This design was run with modified .lib files in place of the original ASAP7 PDK's. Gate delays, capacitances and power were changed (see the excerpt below), so these are not the results of the original ASAP7. The PDK's .lef, .gds and wire RC files are unchanged.

**src/rtl/pc_seq_pkg.sv**
```systemverilog
// pc_seq_pkg -- shared state encoding and defaults for the PC sequencer.
// Revision 1.0
`default_nettype none

package pc_seq_pkg;

  localparam int DEF_PC_W  = 10;
  localparam int DEF_CNT_W = 8;
  localparam int START_PC  = 0;

  typedef enum logic [1:0] {
    ST_IDLE     = 2'd0,
    ST_RUN      = 2'd1,
    ST_REDIRECT = 2'd2,
    ST_HALTED   = 2'd3
  } state_t;

endpackage

`default_nettype wire

```
**src/rtl/pc_sequencer_sat_counter.sv**
```systemverilog
// sat_counter -- saturating up-counter with synchronous clear.
// Revision 1.0
`default_nettype none

module sat_counter #(
  parameter int WIDTH = 8
) (
  input  logic             clk,
  input  logic             rst_n,
  input  logic             clr,
  input  logic             inc,
  output logic [WIDTH-1:0] count
);

  always_ff @(posedge clk or negedge rst_n) begin
    if (!rst_n) begin
      count <= '0;
    end else if (clr) begin
      count <= '0;
    end else if (inc && (count != '1)) begin
      count <= count + WIDTH'(1);
    end
  end

endmodule

`default_nettype wire

```
**src/rtl/pc_sequencer.sv**
```systemverilog
// pc_sequencer -- fetch-PC sequencer with one-bubble table-driven branch redirect.
// Revision 1.0
`default_nettype none

module pc_sequencer
  import pc_seq_pkg::*;
#(
  parameter int PC_W  = DEF_PC_W,
  parameter int CNT_W = DEF_CNT_W
) (
  input  logic             Clk,
  input  logic             Reset,
  input  logic             Start,
  input  logic             HaltReq,
  input  logic             Stall,
  input  logic             BranchReq,
  input  logic             BranchTaken,
  input  logic [3:0]       BranchPtr,
  output logic [3:0]       LutAddr,
  input  logic [PC_W-1:0]  LutTarget,
  output logic [PC_W-1:0]  ProgCounter,
  output logic             Flush,
  output logic             Busy,
  output logic             Done,
  output logic [CNT_W-1:0] BranchCount
);

  state_t          state, state_nxt;
  logic [PC_W-1:0] pc_nxt;
  logic [PC_W-1:0] branch_pc, branch_pc_nxt;
  logic [3:0]      lut_addr_nxt;
  logic            cnt_clr, cnt_inc;

  always_ff @(posedge Clk or negedge Reset) begin
    if (!Reset) begin
      state <= ST_IDLE;
    end else begin
      state <= state_nxt;
    end
  end

  always_ff @(posedge Clk or negedge Reset) begin
    if (!Reset) begin
      ProgCounter <= PC_W'(START_PC);
      branch_pc   <= '0;
      LutAddr     <= '0;
    end else begin
      ProgCounter <= pc_nxt;
      branch_pc   <= branch_pc_nxt;
      LutAddr     <= lut_addr_nxt;
    end
  end

  always_comb begin
    state_nxt     = state;
    pc_nxt        = ProgCounter;
    branch_pc_nxt = branch_pc;
    lut_addr_nxt  = LutAddr;
    cnt_clr       = 1'b0;
    cnt_inc       = 1'b0;
    case (state)
      ST_IDLE, ST_HALTED: begin
        if (Start) begin
          state_nxt = ST_RUN;
          pc_nxt    = PC_W'(START_PC);
          cnt_clr   = 1'b1;
        end
      end
      ST_RUN: begin
        if (HaltReq) begin
          state_nxt = ST_HALTED;
        end else if (Stall) begin
          state_nxt = ST_RUN;
        end else if (BranchReq && BranchTaken) begin
          state_nxt     = ST_REDIRECT;
          lut_addr_nxt  = BranchPtr;
          branch_pc_nxt = ProgCounter;
        end else begin
          pc_nxt = ProgCounter + PC_W'(1);
        end
      end
      ST_REDIRECT: begin
        // Offset is already PC_W wide, so a plain add is the sign-extended modular sum.
        if (!Stall) begin
          state_nxt = ST_RUN;
          pc_nxt    = branch_pc + LutTarget;
          cnt_inc   = 1'b1;
        end
      end
      default: state_nxt = ST_IDLE;
    endcase
  end

  always_comb begin
    Flush = (state == ST_REDIRECT);
    Busy  = (state == ST_RUN) || (state == ST_REDIRECT);
    Done  = (state == ST_HALTED);
  end

  sat_counter #(
    .WIDTH (CNT_W)
  ) u_branch_cnt (
    .clk   (Clk),
    .rst_n (Reset),
    .clr   (cnt_clr),
    .inc   (cnt_inc),
    .count (BranchCount)
  );

endmodule

`default_nettype wire

```
**config.mk**
```make
export PLATFORM = asap7
export DESIGN_NAME = pc_sequencer
export DESIGN_NICKNAME = d
export VERILOG_FILES = /design/src/rtl/pc_seq_pkg.sv /design/src/rtl/pc_sequencer_sat_counter.sv /design/src/rtl/pc_sequencer.sv
export SDC_FILE = /design/constraint.sdc
export NUM_CORES = 1
export LEC_CHECK = 0
export CORE_ASPECT_RATIO = 1.4
export CORE_MARGIN = 1
export CORE_UTILIZATION = 50
export CORNER = WC
export DETAILED_ROUTE_END_ITERATION = 10
export DONT_BUFFER_PORTS = 1
export HOLD_SLACK_MARGIN = 8.0
export PLACE_DENSITY = 0.76
export SYNTH_ARGS = -nofsm -noshare
export SYNTH_HDL_FRONTEND = slang
export SYNTH_HIERARCHICAL = 1
export SYNTH_MINIMUM_KEEP_SIZE = 0
export SYNTH_SLANG_ARGS = --single-unit
export WC_NLDM_LIB_FILES = /design/modified/asap7sc7p5t_AO_RVT_SS_nldm_211120.lib /design/modified/asap7sc7p5t_INVBUF_RVT_SS_nldm_220122.lib /design/modified/asap7sc7p5t_OA_RVT_SS_nldm_211120.lib /design/modified/asap7sc7p5t_SIMPLE_RVT_SS_nldm_211120.lib /design/modified/asap7sc7p5t_SEQ_RVT_SS_nldm_220123.lib
```
**constraint.sdc**
```tcl
# times in ps, capacitances in fF
create_clock -name Clk -period 1465 [get_ports Clk]
set_input_delay 366.25 -clock Clk [delete_from_list [all_inputs] [get_ports Clk]]
set_output_delay 366.25 -clock Clk [all_outputs]
set_load 0.5 [all_outputs]
```
**asap7_excerpts/config.mk**
```make
# From asap7/config.mk (excerpt)
# A value set with ?= is a default, which the design's own settings replace.
export DONT_USE_CELLS          = *x1p*_ASAP7* *xp*_ASAP7*
export DONT_USE_CELLS          += SDF* ICG*
export PLACE_DENSITY ?= 0.60
export MIN_ROUTING_LAYER       ?= M2
export MIN_CLK_ROUTING_LAYER   ?= M4
export MAX_ROUTING_LAYER       ?= M7
```
**asap7_excerpts/tech.lef**
```lef
# From asap7/lef/asap7_tech_1x_201209.lef (excerpt)
LAYER M1
  TYPE ROUTING ;
  DIRECTION VERTICAL ;
  PITCH 0.036 ;
  WIDTH 0.018 ;
END M1
LAYER M2
  TYPE ROUTING ;
  DIRECTION HORIZONTAL ;
  WIDTH 0.018 ;
  PITCH 0.045 0.036 ;
END M2
LAYER M3
  TYPE ROUTING ;
  DIRECTION VERTICAL ;
  PITCH 0.036 ;
  WIDTH 0.018 ;
END M3
LAYER M4
  TYPE ROUTING ;
  DIRECTION HORIZONTAL ;
  PITCH 0.048 ;
  WIDTH 0.024 ;
END M4
LAYER M5
  TYPE ROUTING ;
  DIRECTION VERTICAL ;
  PITCH 0.048 ;
  WIDTH 0.024 ;
END M5
LAYER M6
  TYPE ROUTING ;
  DIRECTION HORIZONTAL ;
  PITCH 0.064 ;
  WIDTH 0.032 ;
END M6
LAYER M7
  TYPE ROUTING ;
  DIRECTION VERTICAL ;
  PITCH 0.064 ;
  WIDTH 0.032 ;
  TYPE ROUTING ;
  DIRECTION VERTICAL ;
END M7
# From asap7/lef/asap7sc7p5t_28_R_1x_220121a.lef (excerpt)
SITE asap7sc7p5t
  CLASS CORE ;
  SIZE 0.054 BY 0.270 ;
END asap7sc7p5t
```
**asap7_excerpts/setRC.tcl**
```tcl
# From asap7/setRC.tcl (excerpt)
# kohm/um and fF/um, for estimates until the routed wires are extracted.
set_layer_rc -layer M2 -resistance 4.62311E-02 -capacitance 1.84542E-01
set_layer_rc -layer M3 -resistance 3.63251E-02 -capacitance 1.53955E-01
set_layer_rc -layer M4 -resistance 2.03083E-02 -capacitance 1.89434E-01
set_layer_rc -layer M5 -resistance 1.93005E-02 -capacitance 1.71593E-01
set_layer_rc -layer M6 -resistance 1.18619E-02 -capacitance 1.76146E-01
set_layer_rc -layer M7 -resistance 1.25311E-02 -capacitance 1.47030E-01
set_wire_rc -signal -resistance 3.23151E-02 -capacitance 1.73323E-01
set_wire_rc -clock -resistance 5.13971E-02 -capacitance 1.44549E-01
```
**asap7_excerpts/modified/cells.lib**
```liberty
/* Modified .lib (not the original ASAP7 values) */
/* Excerpt of the modified library that the flow read. Cells: for some kinds of gate, the type with
   the most instances after synthesis. Some cells of the worst setup path after synthesis are
   included. Some of that path's arcs have their delay table, with only the index points near the
   path's slews and loads. Of an arc's conditions, only those that set its delay on the path are
   kept. The other tables are samples, cut to their first index points. All files have the units and
   conditions of the first. Other cells, attributes and tables are omitted. */
/* /design/modified/asap7sc7p5t_AO_RVT_SS_nldm_211120.lib (modified) */
library (asap7sc7p5t_AO_RVT_SS_nldm_211120) {
  delay_model : table_lookup;
  capacitive_load_unit (1,ff);
  leakage_power_unit : "1pW";
  time_unit : "1ps";
  voltage_unit : "1V";
  input_threshold_pct_fall : 50;
  input_threshold_pct_rise : 50;
  nom_voltage : 0.63;
  output_threshold_pct_fall : 50;
  output_threshold_pct_rise : 50;
  slew_lower_threshold_pct_fall : 10;
  slew_lower_threshold_pct_rise : 10;
  slew_upper_threshold_pct_fall : 90;
  slew_upper_threshold_pct_rise : 90;
  lu_table_template (delay_template_7x7_x1) {
    variable_1 : input_net_transition;
    variable_2 : total_output_net_capacitance;
  }
  cell (AO21x1_ASAP7_75t_R) {
    area : 0.08748;
    leakage_power () {
      value : 1053.08;
    }
    pin (Y) {
      direction : output;
      function : "(A1 * A2) + (B)";
      max_capacitance : 46.08;
    }
    pin (A1) {
      direction : input;
      capacitance : 0.627697;
      rise_capacitance : 0.627697;
      fall_capacitance : 0.618613;
    }
    pin (A2) {
      direction : input;
      capacitance : 0.644467;
      rise_capacitance : 0.644177;
      fall_capacitance : 0.644467;
    }
    pin (B) {
      direction : input;
      capacitance : 0.645552;
      rise_capacitance : 0.640916;
      fall_capacitance : 0.645552;
    }
  }
  cell (AO221x1_ASAP7_75t_R) {
    area : 0.1458;
    pin (Y) {
      direction : output;
      function : "(A1 * A2) + (B1 * B2) + (C)";
      max_capacitance : 46.08;
      timing () {
        related_pin : "B2";
        timing_sense : positive_unate;
        timing_type : combinational;
        when : "(A1 * !A2 * B1 * !C)";
        cell_rise (delay_template_7x7_x1) {
          index_1 ("10, 20, 40");
          index_2 ("0.72, 1.44, 2.88");
          values ( \
            "38.0752, 44.5444, 55.7886", \
            "40.7649, 47.2219, 58.4835", \
            "46.199, 52.6636, 63.925" \
          );
        }
      }
    }
    pin (A1) {
      direction : input;
      capacitance : 0.533329;
      rise_capacitance : 0.529869;
      fall_capacitance : 0.533329;
    }
    pin (A2) {
      direction : input;
      capacitance : 0.493695;
      rise_capacitance : 0.492586;
      fall_capacitance : 0.493695;
    }
    pin (B1) {
      direction : input;
      capacitance : 0.59006;
      rise_capacitance : 0.589925;
      fall_capacitance : 0.59006;
    }
    pin (B2) {
      direction : input;
      capacitance : 0.550294;
      rise_capacitance : 0.550294;
      fall_capacitance : 0.545303;
    }
    pin (C) {
      direction : input;
      capacitance : 0.546432;
      rise_capacitance : 0.54132;
      fall_capacitance : 0.546432;
    }
  }
}
/* /design/modified/asap7sc7p5t_INVBUF_RVT_SS_nldm_220122.lib (modified) */
library (asap7sc7p5t_INVBUF_RVT_SS_nldm_211120) {
  lu_table_template (delay_template_7x7_x1) {
    variable_1 : input_net_transition;
    variable_2 : total_output_net_capacitance;
  }
  power_lut_template (power_template_7x7_x1) {
    variable_1 : input_transition_time;
    variable_2 : total_output_net_capacitance;
  }
  cell (BUFx2_ASAP7_75t_R) {
    area : 0.0729;
    leakage_power () {
      value : 886.373;
    }
    pin (Y) {
      direction : output;
      function : "A";
      max_capacitance : 92.16;
      timing () {
        related_pin : "A";
        timing_sense : positive_unate;
        timing_type : combinational;
        cell_rise (delay_template_7x7_x1) {
          index_1 ("5, 10, 20");
          index_2 ("1.44, 2.88, 5.76");
          values ( \
            "32.9496, 40.1015, 53.1433", \
            "35.5107, 42.6946, 55.6022", \
            "40.361, 47.48, 60.5339" \
          );
        }
      }
    }
    pin (A) {
      direction : input;
      capacitance : 0.572345;
      rise_capacitance : 0.572345;
      fall_capacitance : 0.572204;
    }
  }
  cell (INVx1_ASAP7_75t_R) {
    area : 0.04374;
    leakage_power () {
      value : 367.722;
    }
    pin (Y) {
      direction : output;
      function : "!A";
      max_capacitance : 46.08;
      timing () {
        related_pin : "A";
        timing_sense : negative_unate;
        timing_type : combinational;
        cell_fall (delay_template_7x7_x1) {
          index_1 ("40, 80, 160");
          index_2 ("0.72, 1.44, 2.88");
          values ( \
            "21.9147, 28.7109, 38.9475", \
            "29.554, 39.351, 53.7139", \
            "39.9931, 53.5212, 73.3127" \
          );
        }
      }
      internal_power () {
        related_pin : "A";
        rise_power (power_template_7x7_x1) {
          index_1 ("5, 10, 20");
          index_2 ("0.72, 1.44, 2.88");
          values ( \
            "0.0987548, 0.100279, 0.101363", \
            "0.0959317, 0.0981047, 0.0993822", \
            "0.092697, 0.0941994, 0.0958003" \
          );
        }
      }
    }
    pin (A) {
      direction : input;
      capacitance : 0.659793;
      rise_capacitance : 0.659793;
      fall_capacitance : 0.659048;
    }
  }
}
/* /design/modified/asap7sc7p5t_OA_RVT_SS_nldm_211120.lib (modified) */
library (asap7sc7p5t_OA_RVT_SS_nldm_211120) {
  lu_table_template (delay_template_7x7_x1) {
    variable_1 : input_net_transition;
    variable_2 : total_output_net_capacitance;
  }
  cell (OA211x2_ASAP7_75t_R) {
    area : 0.11664;
    pin (Y) {
      direction : output;
      function : "(A1 * B * C) + (A2 * B * C)";
      max_capacitance : 92.16;
      timing () {
        related_pin : "B";
        timing_sense : positive_unate;
        timing_type : combinational;
        when : "(A1 * A2 * C)";
        cell_fall (delay_template_7x7_x1) {
          index_1 ("5, 10, 20, 40");
          index_2 ("1.44, 2.88");
          values ( \
            "42.6671, 47.6956", \
            "44.0388, 49.0813", \
            "46.6329, 51.6733", \
            "52.3227, 57.3597" \
          );
        }
      }
    }
    pin (A1) {
      direction : input;
      capacitance : 0.574698;
      rise_capacitance : 0.571569;
      fall_capacitance : 0.574698;
    }
    pin (A2) {
      direction : input;
      capacitance : 0.611382;
      rise_capacitance : 0.611382;
      fall_capacitance : 0.61081;
    }
    pin (B) {
      direction : input;
      capacitance : 0.463476;
      rise_capacitance : 0.463476;
      fall_capacitance : 0.457117;
    }
    pin (C) {
      direction : input;
      capacitance : 0.476448;
      rise_capacitance : 0.476448;
      fall_capacitance : 0.467702;
    }
  }
  cell (OA21x2_ASAP7_75t_R) {
    area : 0.10206;
    leakage_power () {
      value : 1647.15;
    }
    pin (Y) {
      direction : output;
      function : "(A1 * B) + (A2 * B)";
      max_capacitance : 92.16;
    }
    pin (A1) {
      direction : input;
      capacitance : 0.651516;
      rise_capacitance : 0.64558;
      fall_capacitance : 0.651516;
    }
    pin (A2) {
      direction : input;
      capacitance : 0.689513;
      rise_capacitance : 0.689513;
      fall_capacitance : 0.688524;
    }
    pin (B) {
      direction : input;
      capacitance : 0.675142;
      rise_capacitance : 0.675142;
      fall_capacitance : 0.667445;
    }
  }
}
/* /design/modified/asap7sc7p5t_SIMPLE_RVT_SS_nldm_211120.lib (modified) */
library (asap7sc7p5t_SIMPLE_RVT_SS_nldm_211120) {
  lu_table_template (delay_template_7x7_x1) {
    variable_1 : input_net_transition;
    variable_2 : total_output_net_capacitance;
  }
  power_lut_template (power_template_7x7_x1) {
    variable_1 : input_transition_time;
    variable_2 : total_output_net_capacitance;
  }
  cell (AND3x1_ASAP7_75t_R) {
    area : 0.08748;
    leakage_power () {
      value : 1191.16;
    }
    pin (Y) {
      direction : output;
      function : "(A * B * C)";
      max_capacitance : 46.08;
      timing () {
        related_pin : "A";
        timing_sense : positive_unate;
        timing_type : combinational;
        cell_rise (delay_template_7x7_x1) {
          index_1 ("5, 10");
          index_2 ("0.72, 1.44");
          values ( \
            "43.3664, 51.2554", \
            "45.0034, 52.8458" \
          );
        }
      }
    }
    pin (A) {
      direction : input;
      capacitance : 0.587075;
      rise_capacitance : 0.585339;
      fall_capacitance : 0.587075;
    }
    pin (B) {
      direction : input;
      capacitance : 0.546912;
      rise_capacitance : 0.546912;
      fall_capacitance : 0.537123;
    }
    pin (C) {
      direction : input;
      capacitance : 0.546067;
      rise_capacitance : 0.546067;
      fall_capacitance : 0.534386;
    }
  }
  cell (FAx1_ASAP7_75t_R) {
    area : 0.20412;
    pin (CON) {
      direction : output;
      function : "(!A * !B) + (!A * !CI) + (!B * !CI)";
      max_capacitance : 46.08;
      timing () {
        related_pin : "CI";
        timing_sense : negative_unate;
        timing_type : combinational;
        when : "(!A * B)";
        cell_rise (delay_template_7x7_x1) {
          index_1 ("40, 80");
          index_2 ("0.72, 1.44, 2.88");
          values ( \
            "55.7121, 69.4091, 96.9239", \
            "71.5387, 87.8078, 115.029" \
          );
        }
      }
    }
    pin (SN) {
      direction : output;
      function : "(A * B * !CI) + (A * !B * CI) + (!A * B * CI) + (!A * !B * !CI)";
      max_capacitance : 46.08;
    }
    pin (A) {
      direction : input;
      capacitance : 1.54691;
      rise_capacitance : 1.54691;
      fall_capacitance : 1.54387;
    }
    pin (B) {
      direction : input;
      capacitance : 1.69259;
      rise_capacitance : 1.69165;
      fall_capacitance : 1.69259;
    }
    pin (CI) {
      direction : input;
      capacitance : 1.28441;
      rise_capacitance : 1.28018;
      fall_capacitance : 1.28441;
    }
  }
  cell (MAJx2_ASAP7_75t_R) {
    area : 0.13122;
    leakage_power () {
      value : 2179.43;
    }
    pin (Y) {
      direction : output;
      function : "(A * B) + (A * C) + (B * C)";
      max_capacitance : 92.16;
      timing () {
        related_pin : "C";
        timing_sense : positive_unate;
        timing_type : combinational;
        when : "(!A * B)";
        cell_fall (delay_template_7x7_x1) {
          index_1 ("10, 20, 40, 80");
          index_2 ("1.44, 2.88");
          values ( \
            "62.1935, 70.1588", \
            "66.5456, 74.4899", \
            "74.3318, 82.2619", \
            "87.1737, 95.3707" \
          );
        }
      }
    }
    pin (A) {
      direction : input;
      capacitance : 0.51141;
      rise_capacitance : 0.511146;
      fall_capacitance : 0.51141;
    }
    pin (B) {
      direction : input;
      capacitance : 0.962532;
      rise_capacitance : 0.954804;
      fall_capacitance : 0.962532;
    }
    pin (C) {
      direction : input;
      capacitance : 0.812011;
      rise_capacitance : 0.812011;
      fall_capacitance : 0.810441;
    }
  }
  cell (NAND2x1_ASAP7_75t_R) {
    area : 0.08748;
    leakage_power () {
      value : 458.955;
    }
    pin (Y) {
      direction : output;
      function : "(!A) + (!B)";
      max_capacitance : 46.08;
      timing () {
        related_pin : "A";
        timing_sense : negative_unate;
        timing_type : combinational;
        cell_rise (delay_template_7x7_x1) {
          index_1 ("5, 10");
          index_2 ("0.72, 1.44, 2.88");
          values ( \
            "12.3789, 16.3041, 23.989", \
            "13.7386, 17.6975, 25.4143" \
          );
        }
      }
    }
    pin (A) {
      direction : input;
      capacitance : 1.01739;
      rise_capacitance : 1.01739;
      fall_capacitance : 0.981662;
    }
    pin (B) {
      direction : input;
      capacitance : 1.01689;
      rise_capacitance : 1.01679;
      fall_capacitance : 1.01689;
    }
  }
  cell (NOR2x1_ASAP7_75t_R) {
    area : 0.08748;
    leakage_power () {
      value : 960.296;
    }
    pin (Y) {
      direction : output;
      function : "(!A * !B)";
      max_capacitance : 46.08;
      timing () {
        related_pin : "B";
        timing_sense : negative_unate;
        timing_type : combinational;
        cell_fall (delay_template_7x7_x1) {
          index_1 ("20, 40");
          index_2 ("0.72, 1.44");
          values ( \
            "22.2614, 27.7646", \
            "29.6607, 37.1544" \
          );
        }
      }
    }
    pin (A) {
      direction : input;
      capacitance : 1.09064;
      rise_capacitance : 1.05919;
      fall_capacitance : 1.09064;
    }
    pin (B) {
      direction : input;
      capacitance : 1.10856;
      rise_capacitance : 1.10856;
      fall_capacitance : 1.10656;
    }
  }
  cell (OR3x1_ASAP7_75t_R) {
    area : 0.08748;
    leakage_power () {
      value : 733.061;
    }
    pin (Y) {
      direction : output;
      function : "(A) + (B) + (C)";
      max_capacitance : 46.08;
      timing () {
        related_pin : "A";
        timing_sense : positive_unate;
        timing_type : combinational;
        cell_rise (delay_template_7x7_x1) {
          index_1 ("5, 10, 20");
          index_2 ("0.72, 1.44");
          values ( \
            "16.3632, 20.5085", \
            "17.8466, 22.0124", \
            "20.8049, 24.9486" \
          );
        }
      }
    }
    pin (A) {
      direction : input;
      capacitance : 0.741392;
      rise_capacitance : 0.741392;
      fall_capacitance : 0.740393;
    }
    pin (B) {
      direction : input;
      capacitance : 0.689719;
      rise_capacitance : 0.680817;
      fall_capacitance : 0.689719;
    }
    pin (C) {
      direction : input;
      capacitance : 0.690422;
      rise_capacitance : 0.678362;
      fall_capacitance : 0.690422;
    }
  }
  cell (TIEHIx1_ASAP7_75t_R) {
    area : 0.04374;
    leakage_power () {
      value : 0.654542;
    }
    pin (H) {
      direction : output;
      function : "1";
    }
  }
  cell (XNOR2x1_ASAP7_75t_R) {
    area : 0.17496;
    pin (Y) {
      direction : output;
      function : "(A * B) + (!A * !B)";
      max_capacitance : 46.08;
      timing () {
        related_pin : "A";
        timing_sense : negative_unate;
        timing_type : combinational;
        when : "!B";
        cell_rise (delay_template_7x7_x1) {
          index_1 ("20, 40");
          index_2 ("0.72, 1.44");
          values ( \
            "17.5992, 22.0148", \
            "22.4695, 27.7061" \
          );
        }
      }
    }
    pin (A) {
      direction : input;
      capacitance : 1.40703;
      rise_capacitance : 1.39496;
      fall_capacitance : 1.40703;
    }
    pin (B) {
      direction : input;
      capacitance : 1.41594;
      rise_capacitance : 1.41012;
      fall_capacitance : 1.41594;
    }
  }
  cell (XNOR2x2_ASAP7_75t_R) {
    area : 0.16038;
    leakage_power () {
      value : 2787.97;
    }
    pin (Y) {
      direction : output;
      function : "(A * B) + (!A * !B)";
      max_capacitance : 92.16;
      internal_power () {
        related_pin : "B";
        when : "!A";
        rise_power (power_template_7x7_x1) {
          index_1 ("5, 10");
          index_2 ("1.44, 2.88");
          values ( \
            "0.500995, 0.508143", \
            "0.496411, 0.503408" \
          );
        }
      }
    }
    pin (A) {
      direction : input;
      capacitance : 0.911213;
      rise_capacitance : 0.910391;
      fall_capacitance : 0.911213;
    }
    pin (B) {
      direction : input;
      capacitance : 0.867379;
      rise_capacitance : 0.867379;
      fall_capacitance : 0.781384;
    }
  }
}
/* /design/modified/asap7sc7p5t_SEQ_RVT_SS_nldm_220123.lib (modified) */
library (asap7sc7p5t_SEQ_RVT_SS_nldm_220123) {
  lu_table_template (delay_template_7x7) {
    variable_1 : input_net_transition;
    variable_2 : total_output_net_capacitance;
  }
  power_lut_template (passive_power_template_7x1) {
    variable_1 : input_transition_time;
  }
  cell (DFFASRHQNx1_ASAP7_75t_R) {
    area : 0.37908;
    leakage_power () {
      value : 2803.07;
    }
    pin (QN) {
      direction : output;
      function : "IQN";
      max_capacitance : 46.08;
      timing () {
        related_pin : "CLK";
        timing_sense : non_unate;
        timing_type : rising_edge;
        cell_rise (delay_template_7x7) {
          index_1 ("5, 10, 20");
          index_2 ("0.72, 1.44, 2.88");
          values ( \
            "71.6405, 79.3648, 92.1732", \
            "73.3904, 81.1287, 93.9333", \
            "76.9228, 84.6685, 97.4748" \
          );
        }
      }
    }
    pin (CLK) {
      direction : input;
      capacitance : 0.412283;
      rise_capacitance : 0.412283;
      fall_capacitance : 0.411726;
      internal_power () {
        when : "(!D * !RESETN * !SETN * !QN)";
        rise_power (passive_power_template_7x1) {
          index_1 ("5, 10, 20");
          values ( \
            "0.322647, 0.320258, 0.316473" \
          );
        }
      }
    }
    pin (D) {
      direction : input;
      capacitance : 0.50142;
      rise_capacitance : 0.50142;
      fall_capacitance : 0.495608;
    }
    pin (RESETN) {
      direction : input;
      capacitance : 0.668824;
      rise_capacitance : 0.668824;
      fall_capacitance : 0.666013;
    }
    pin (SETN) {
      direction : input;
      capacitance : 0.975089;
      rise_capacitance : 0.975089;
      fall_capacitance : 0.974605;
    }
    ff (IQN,IQNN) {
      clear : "!SETN";
      clocked_on : "CLK";
      next_state : "!D";
      preset : "!RESETN";
    }
  }
}
```
# results with the modified .lib
The excerpt's cells in the synthesized netlist.
Instances and area: INVx1 (number 49, total area 2.143 um^2); DFFASRHQNx1 (number 34, total area 12.889 um^2); NAND2x1 (number 23, total area 2.012 um^2); AO21x1 (number 17, total area 1.487 um^2); OA21x2 (number 16, total area 1.633 um^2); XNOR2x2 (number 13, total area 2.085 um^2); NOR2x1 (number 11, total area 0.962 um^2); AND3x1 (number 9, total area 0.787 um^2); OR3x1 (number 9, total area 0.787 um^2); OA211x2 (number 8, total area 0.933 um^2); MAJx2 (number 7, total area 0.919 um^2); AO221x1 (number 5, total area 0.729 um^2); BUFx2 (number 4, total area 0.292 um^2); XNOR2x1 (number 2, total area 0.350 um^2); TIEHIx1 (number 2, total area 0.087 um^2); FAx1 (number 1, total area 0.204 um^2); types not in the excerpt (22) (number 53, total area 6.503 um^2); all cells (number 263, total area 34.802 um^2).

Slew, load and delay along the worst setup path after synthesis. Ideal clock, no wire load.

Path kind: in2reg. Arrival at the input port: 366.2 ps.

Arcs: INVx1 (timing arc A to Y, edge in and out fall to rise, input slew 0.0 ps, load 1.75 fF, cell delay 18.1 ps, output arrival 384.3 ps); NOR2x1 (timing arc B to Y, edge in and out rise to fall, input slew 34.7 ps, load 1.28 fF, cell delay 33.1 ps, output arrival 417.5 ps); FAx1 (timing arc CI to CON, edge in and out fall to rise, input slew 48.6 ps, load 1.57 fF, cell delay 75.9 ps, output arrival 493.3 ps); INVx1 (timing arc A to Y, edge in and out rise to fall, input slew 117.2 ps, load 0.96 fF, cell delay 38.3 ps, output arrival 531.6 ps); MAJx2 (timing arc B to Y, edge in and out fall to fall, input slew 42.7 ps, load 1.56 fF, cell delay 79.8 ps, output arrival 611.5 ps); AO221x1 (timing arc B2 to Y, edge in and out fall to fall, input slew 28.8 ps, load 0.46 fF, cell delay 50.6 ps, output arrival 662.1 ps); OA211x2 (timing arc B to Y, edge in and out fall to fall, input slew 18.3 ps, load 1.72 fF, cell delay 47.2 ps, output arrival 709.3 ps); MAJx2 (timing arc C to Y, edge in and out fall to fall, input slew 21.0 ps, load 0.81 fF, cell delay 63.5 ps, output arrival 772.8 ps); MAJx2 (timing arc C to Y, edge in and out fall to fall, input slew 23.4 ps, load 1.41 fF, cell delay 67.7 ps, output arrival 840.4 ps); XNOR2x1 (timing arc A to Y, edge in and out fall to rise, input slew 28.2 ps, load 0.55 fF, cell delay 18.5 ps, output arrival 858.9 ps); AO221x1 (timing arc B2 to Y, edge in and out rise to rise, input slew 22.3 ps, load 0.50 fF, cell delay 39.4 ps, output arrival 898.4 ps).

Arrival time: 898.4 ps. Required time: 1429.9 ps. Setup slack: 531.5 ps.

# results with the modified .lib
==> results.md <==
Status:
- The run finished with clean final reports.

Final layout:
- The post-route netlist has 23.7% of its cells at a drive strength greater than 1.
- The final core area utilization is 56.6%.
- The number of antenna cells inserted is 0.
- The final net count is 320.
- After routing the design area is 38.6 µm².
- Counting the fill cells in the layout gives 396.
- The synthesis-to-finish area growth is 10.9%.

Floorplanning:
- The core footprint is 68.2 µm².
- The boundary pin count is 46.
- The horizontal die dimension is 9.05 µm.
- The die covers 107 µm².
- Measured along the y axis, the die boundary spans 11.9 µm.
- The initial core utilization is 51.0%.
- The site row count is 36.

Setup path:
- STA puts the critical path data required time at 1542 ps.
- In this run the critical register-to-register path is captured at ProgCounter[8]$_DFFE_PN0P_.
- For flop-to-flop paths, the worst setup slack is 754 ps.
- The critical path ends at ProgCounter[8]$_DFFE_PN0P_.
- The worst flop-to-flop path startpoint is branch_pc[0]$_DFFE_PN0P_.
- The maximum fanout along the worst path is 2.
- Tracing the worst setup path back leads to its startpoint at LutTarget[0].
- The worst path arrival time is 925 ps.
- By startpoint and endpoint, the worst setup path is classified as input port to flip-flop.
- STA classifies the critical path startpoint as an input port.
- Measured in cells, the most critical reg-to-reg path has a length of 10.
- The worst setup path is captured at a flip-flop.

Global routing:
- After global routing the overflow that remains totals 0.
- The number of global-route vias before repair is 2350.
- Global routing consumed, on the M3 layer, 17.7% of the routing resources.
- The pin count of the biggest net entering global routing is 35.
- In the global route stage, M2 resource usage came out at 14.8%.
- M3 is the most crowded layer.
- The first-pass GRT wire length is 1070 µm.
- For this run, global-route usage on M4 was measured as 3.10%.
- The global router's overall resource usage is 7.90%.

Pwr:
- The power density over the cells is 3320 mW/mm².
- The largest voltage drop on the vdd net is 0.000836 V.
- The analysis attributes to cell leakage a power of 226 nW.

Placed design:
- The placed wire-length estimate after detailed placement is 505 µm.
- The count of buffers added on input and output ports is 0.
- The routability congestion estimate is 0.575.
- The instance area after placement is 37.9 µm².

Synth:
- The synthesized area divided by synthesized cell count is 0.132 µm².
- During synthesis, Yosys emitted a total of 33 warnings.
- The netlist area before placement is 34.8 µm².
- The area share of the largest cell type after synthesis is 37.0%.
- Yosys attributes the largest share of cell area to DFFASRHQNx1_ASAP7_75t_R 37%, INVx1_ASAP7_75t_R 6.2%, XNOR2x2_ASAP7_75t_R 6.0%.
- The most frequent cell after synthesis is INVx1_ASAP7_75t_R.
- The cell type contributing the most total cell area after synthesis is DFFASRHQNx1_ASAP7_75t_R.
- Synthesis produced 263 cells.
- The count of cell types in the netlist is 38.
- The share of flip-flops with an asynchronous set or reset after synthesis is 100%.
- The commonest cells after synthesis are 49 x INVx1_ASAP7_75t_R, 34 x DFFASRHQNx1_ASAP7_75t_R, 23 x NAND2x1_ASAP7_75t_R.
- The synthesized design contains 34 register bits.
- In the synthesized netlist the dominant register cell turns out to be DFFASRHQNx1_ASAP7_75t_R.
- For this run, the register share of the synthesized area comes to 37.0%.

Detailed routing:
- After detailed routing, the total wire length is 666 µm.
- Dividing the detail-routed wire length by the instance count gives 1.80 µm.
- The first detailed-routing pass ran for 4 iterations.
- For this block, the initial DRC count from the detailed router was 76.
- The post-detailed-route via-to-cell ratio is 6.78.
- In this run the remaining antenna-violating nets after routing total 0.
- In the routed design, unresolved DRC markers number 0.
- The final route contains 2514 vias.

STA:
- For the final routed database, the setup TNS stands at 0 ps.
- The final count of hold timing violations is 0.
- The highest attainable clock frequency is 1180 MHz.
- The worst-margin pin slew is 214 ps.
- The portion of the clock cycle consumed by the worst path in the final layout is 57.9%.
- The headroom to the max-slew limit is 33.1%.
- The total count of max-transition violations in the final report is 0.
- Setup repair after global routing left no endpoint under its margin.
- For the final database, setup skew stands at 14.1 ps.
- The count of endpoints failing setup in the final report is 0.
- On the final layout, the worst hold slack is 85.1 ps.
- The clock period minus worst slack is 848 ps.

Clock network:
- The clock reaches the later pin of the worst-skew pair after 112 ps.
- The post-CTS setup buffer count is 0.
- The register clock-pin slew on the reported worst setup and hold paths is 70 ps.
- The cell sitting at the root of the clock tree is a BUFx2_ASAP7_75t_R.
- The clock tree buffer depth is 2.
- Post-CTS repair changed the size of 0 cells.
- The total of hold buffers inserted after clock tree synthesis is 0.
- For this design, the sink count on the clock tree is 34.
- TritonCTS built the clock tree.
- The number of buffers inserted during clock tree synthesis is 5.
- The deepest level of the CTS H-tree is 2.

Job:
- The reported max-cap violation count is 0.

Worst hold path:
- In this run the worst hold path is classified as flip-flop to flip-flop.
worst min-delay path by stage:
stage,slack [ps],cells past startpoint,from,endpoint
floorplan,88,1,u_branch_cnt/count[7]$_DFFE_PN0P_,u_branch_cnt/count[7]$_DFFE_PN0P_
global placement,94,1,u_branch_cnt/count[7]$_DFFE_PN0P_,u_branch_cnt/count[7]$_DFFE_PN0P_
detailed placement,93,1,u_branch_cnt/count[7]$_DFFE_PN0P_,u_branch_cnt/count[7]$_DFFE_PN0P_
CTS,88,2,ProgCounter[6]$_DFFE_PN0P_,branch_pc[6]$_DFFE_PN0P_
global route,94,2,ProgCounter[6]$_DFFE_PN0P_,branch_pc[6]$_DFFE_PN0P_
finish,85,2,ProgCounter[6]$_DFFE_PN0P_,branch_pc[6]$_DFFE_PN0P_
state kept, by name (all words and copies together) (netlist names):
signal	flops
ProgCounter	10
branch_pc	10
u_branch_cnt/count	8
LutAddr	4
state	2
cell families after synthesis:
family | synth area share (%)
AO/OA/AOI/OAI | 24.8
XOR/XNOR | 7.46
adder cells (fa/ha/maj) | 3.23
buffers and inverters | 7.75
flip-flops | 37.0
other | 0.251
AND/OR/NAND/NOR | 19.4
power breakdown:
group          internal, mW  switching (mW)  leakage, nW
registers            0.0418         0.00788         51.4
clock network       0.00718         0.00725         4.58
logic                0.0367          0.0272          170
cell usage in the layout (no fill, tap or decap), drive strengths merged, types with 9 or more instances in the layout:
| cell type | count |
|---|---|
| OR3 | 9 |
| INV | 52 |
| DFFASRHQN | 34 |
| AO21 | 17 |
| TIEHI | 34 |
| NOR2 | 11 |
| OA21 | 16 |
| XNOR2 | 15 |
| AND3 | 9 |
| NAND2 | 23 |
worst max-delay path, stage by stage:
cell,delay (ps)
INVx1_ASAP7_75t_R,20
NOR2x1_ASAP7_75t_R,36
FAx1_ASAP7_75t_R,81
INVx1_ASAP7_75t_R,42
MAJx2_ASAP7_75t_R,84
AO221x1_ASAP7_75t_R,53
OA211x2_ASAP7_75t_R,48
MAJx2_ASAP7_75t_R,64
MAJx2_ASAP7_75t_R,68
XNOR2x1_ASAP7_75t_R,19
AO221x1_ASAP7_75t_R,40
layout make-up:
type	instances	area, µm²	area share (%)
repair buffers	1	0.0729	0.189
clock buffers	7	0.612	1.59
tie cells	34	1.49	3.85
inverters	51	2.26	5.85
clock inverters	1	0.0583	0.151
flip-flops and latches	34	12.9	33.4
well taps	72	2.10	5.44
multi-input cells	171	19.1	49.5
stage by stage:
| stage | total power [mW] | setup WS [ps] | instances |
|---|---|---|---|
| after global routing | 0.132 | 609 | 371 |
| after detailed placement | 0.115 | 506 | 363 |
| after floorplan | 0.110 | 532 | 295 |
| after CTS | 0.128 | 621 | 371 |
| after global placement | 0.114 | 517 | 363 |
| final | 0.128 | 617 | 371 |
per-layer routing:
metal,vias to the layer above,routed length (µm)
M1,922,-
M2,1408,213
M3,150,349
M4,34,63
M5,0,39
M6,0,0
M7,-,0
No activity file was read; power rests on OpenSTA's default activity.
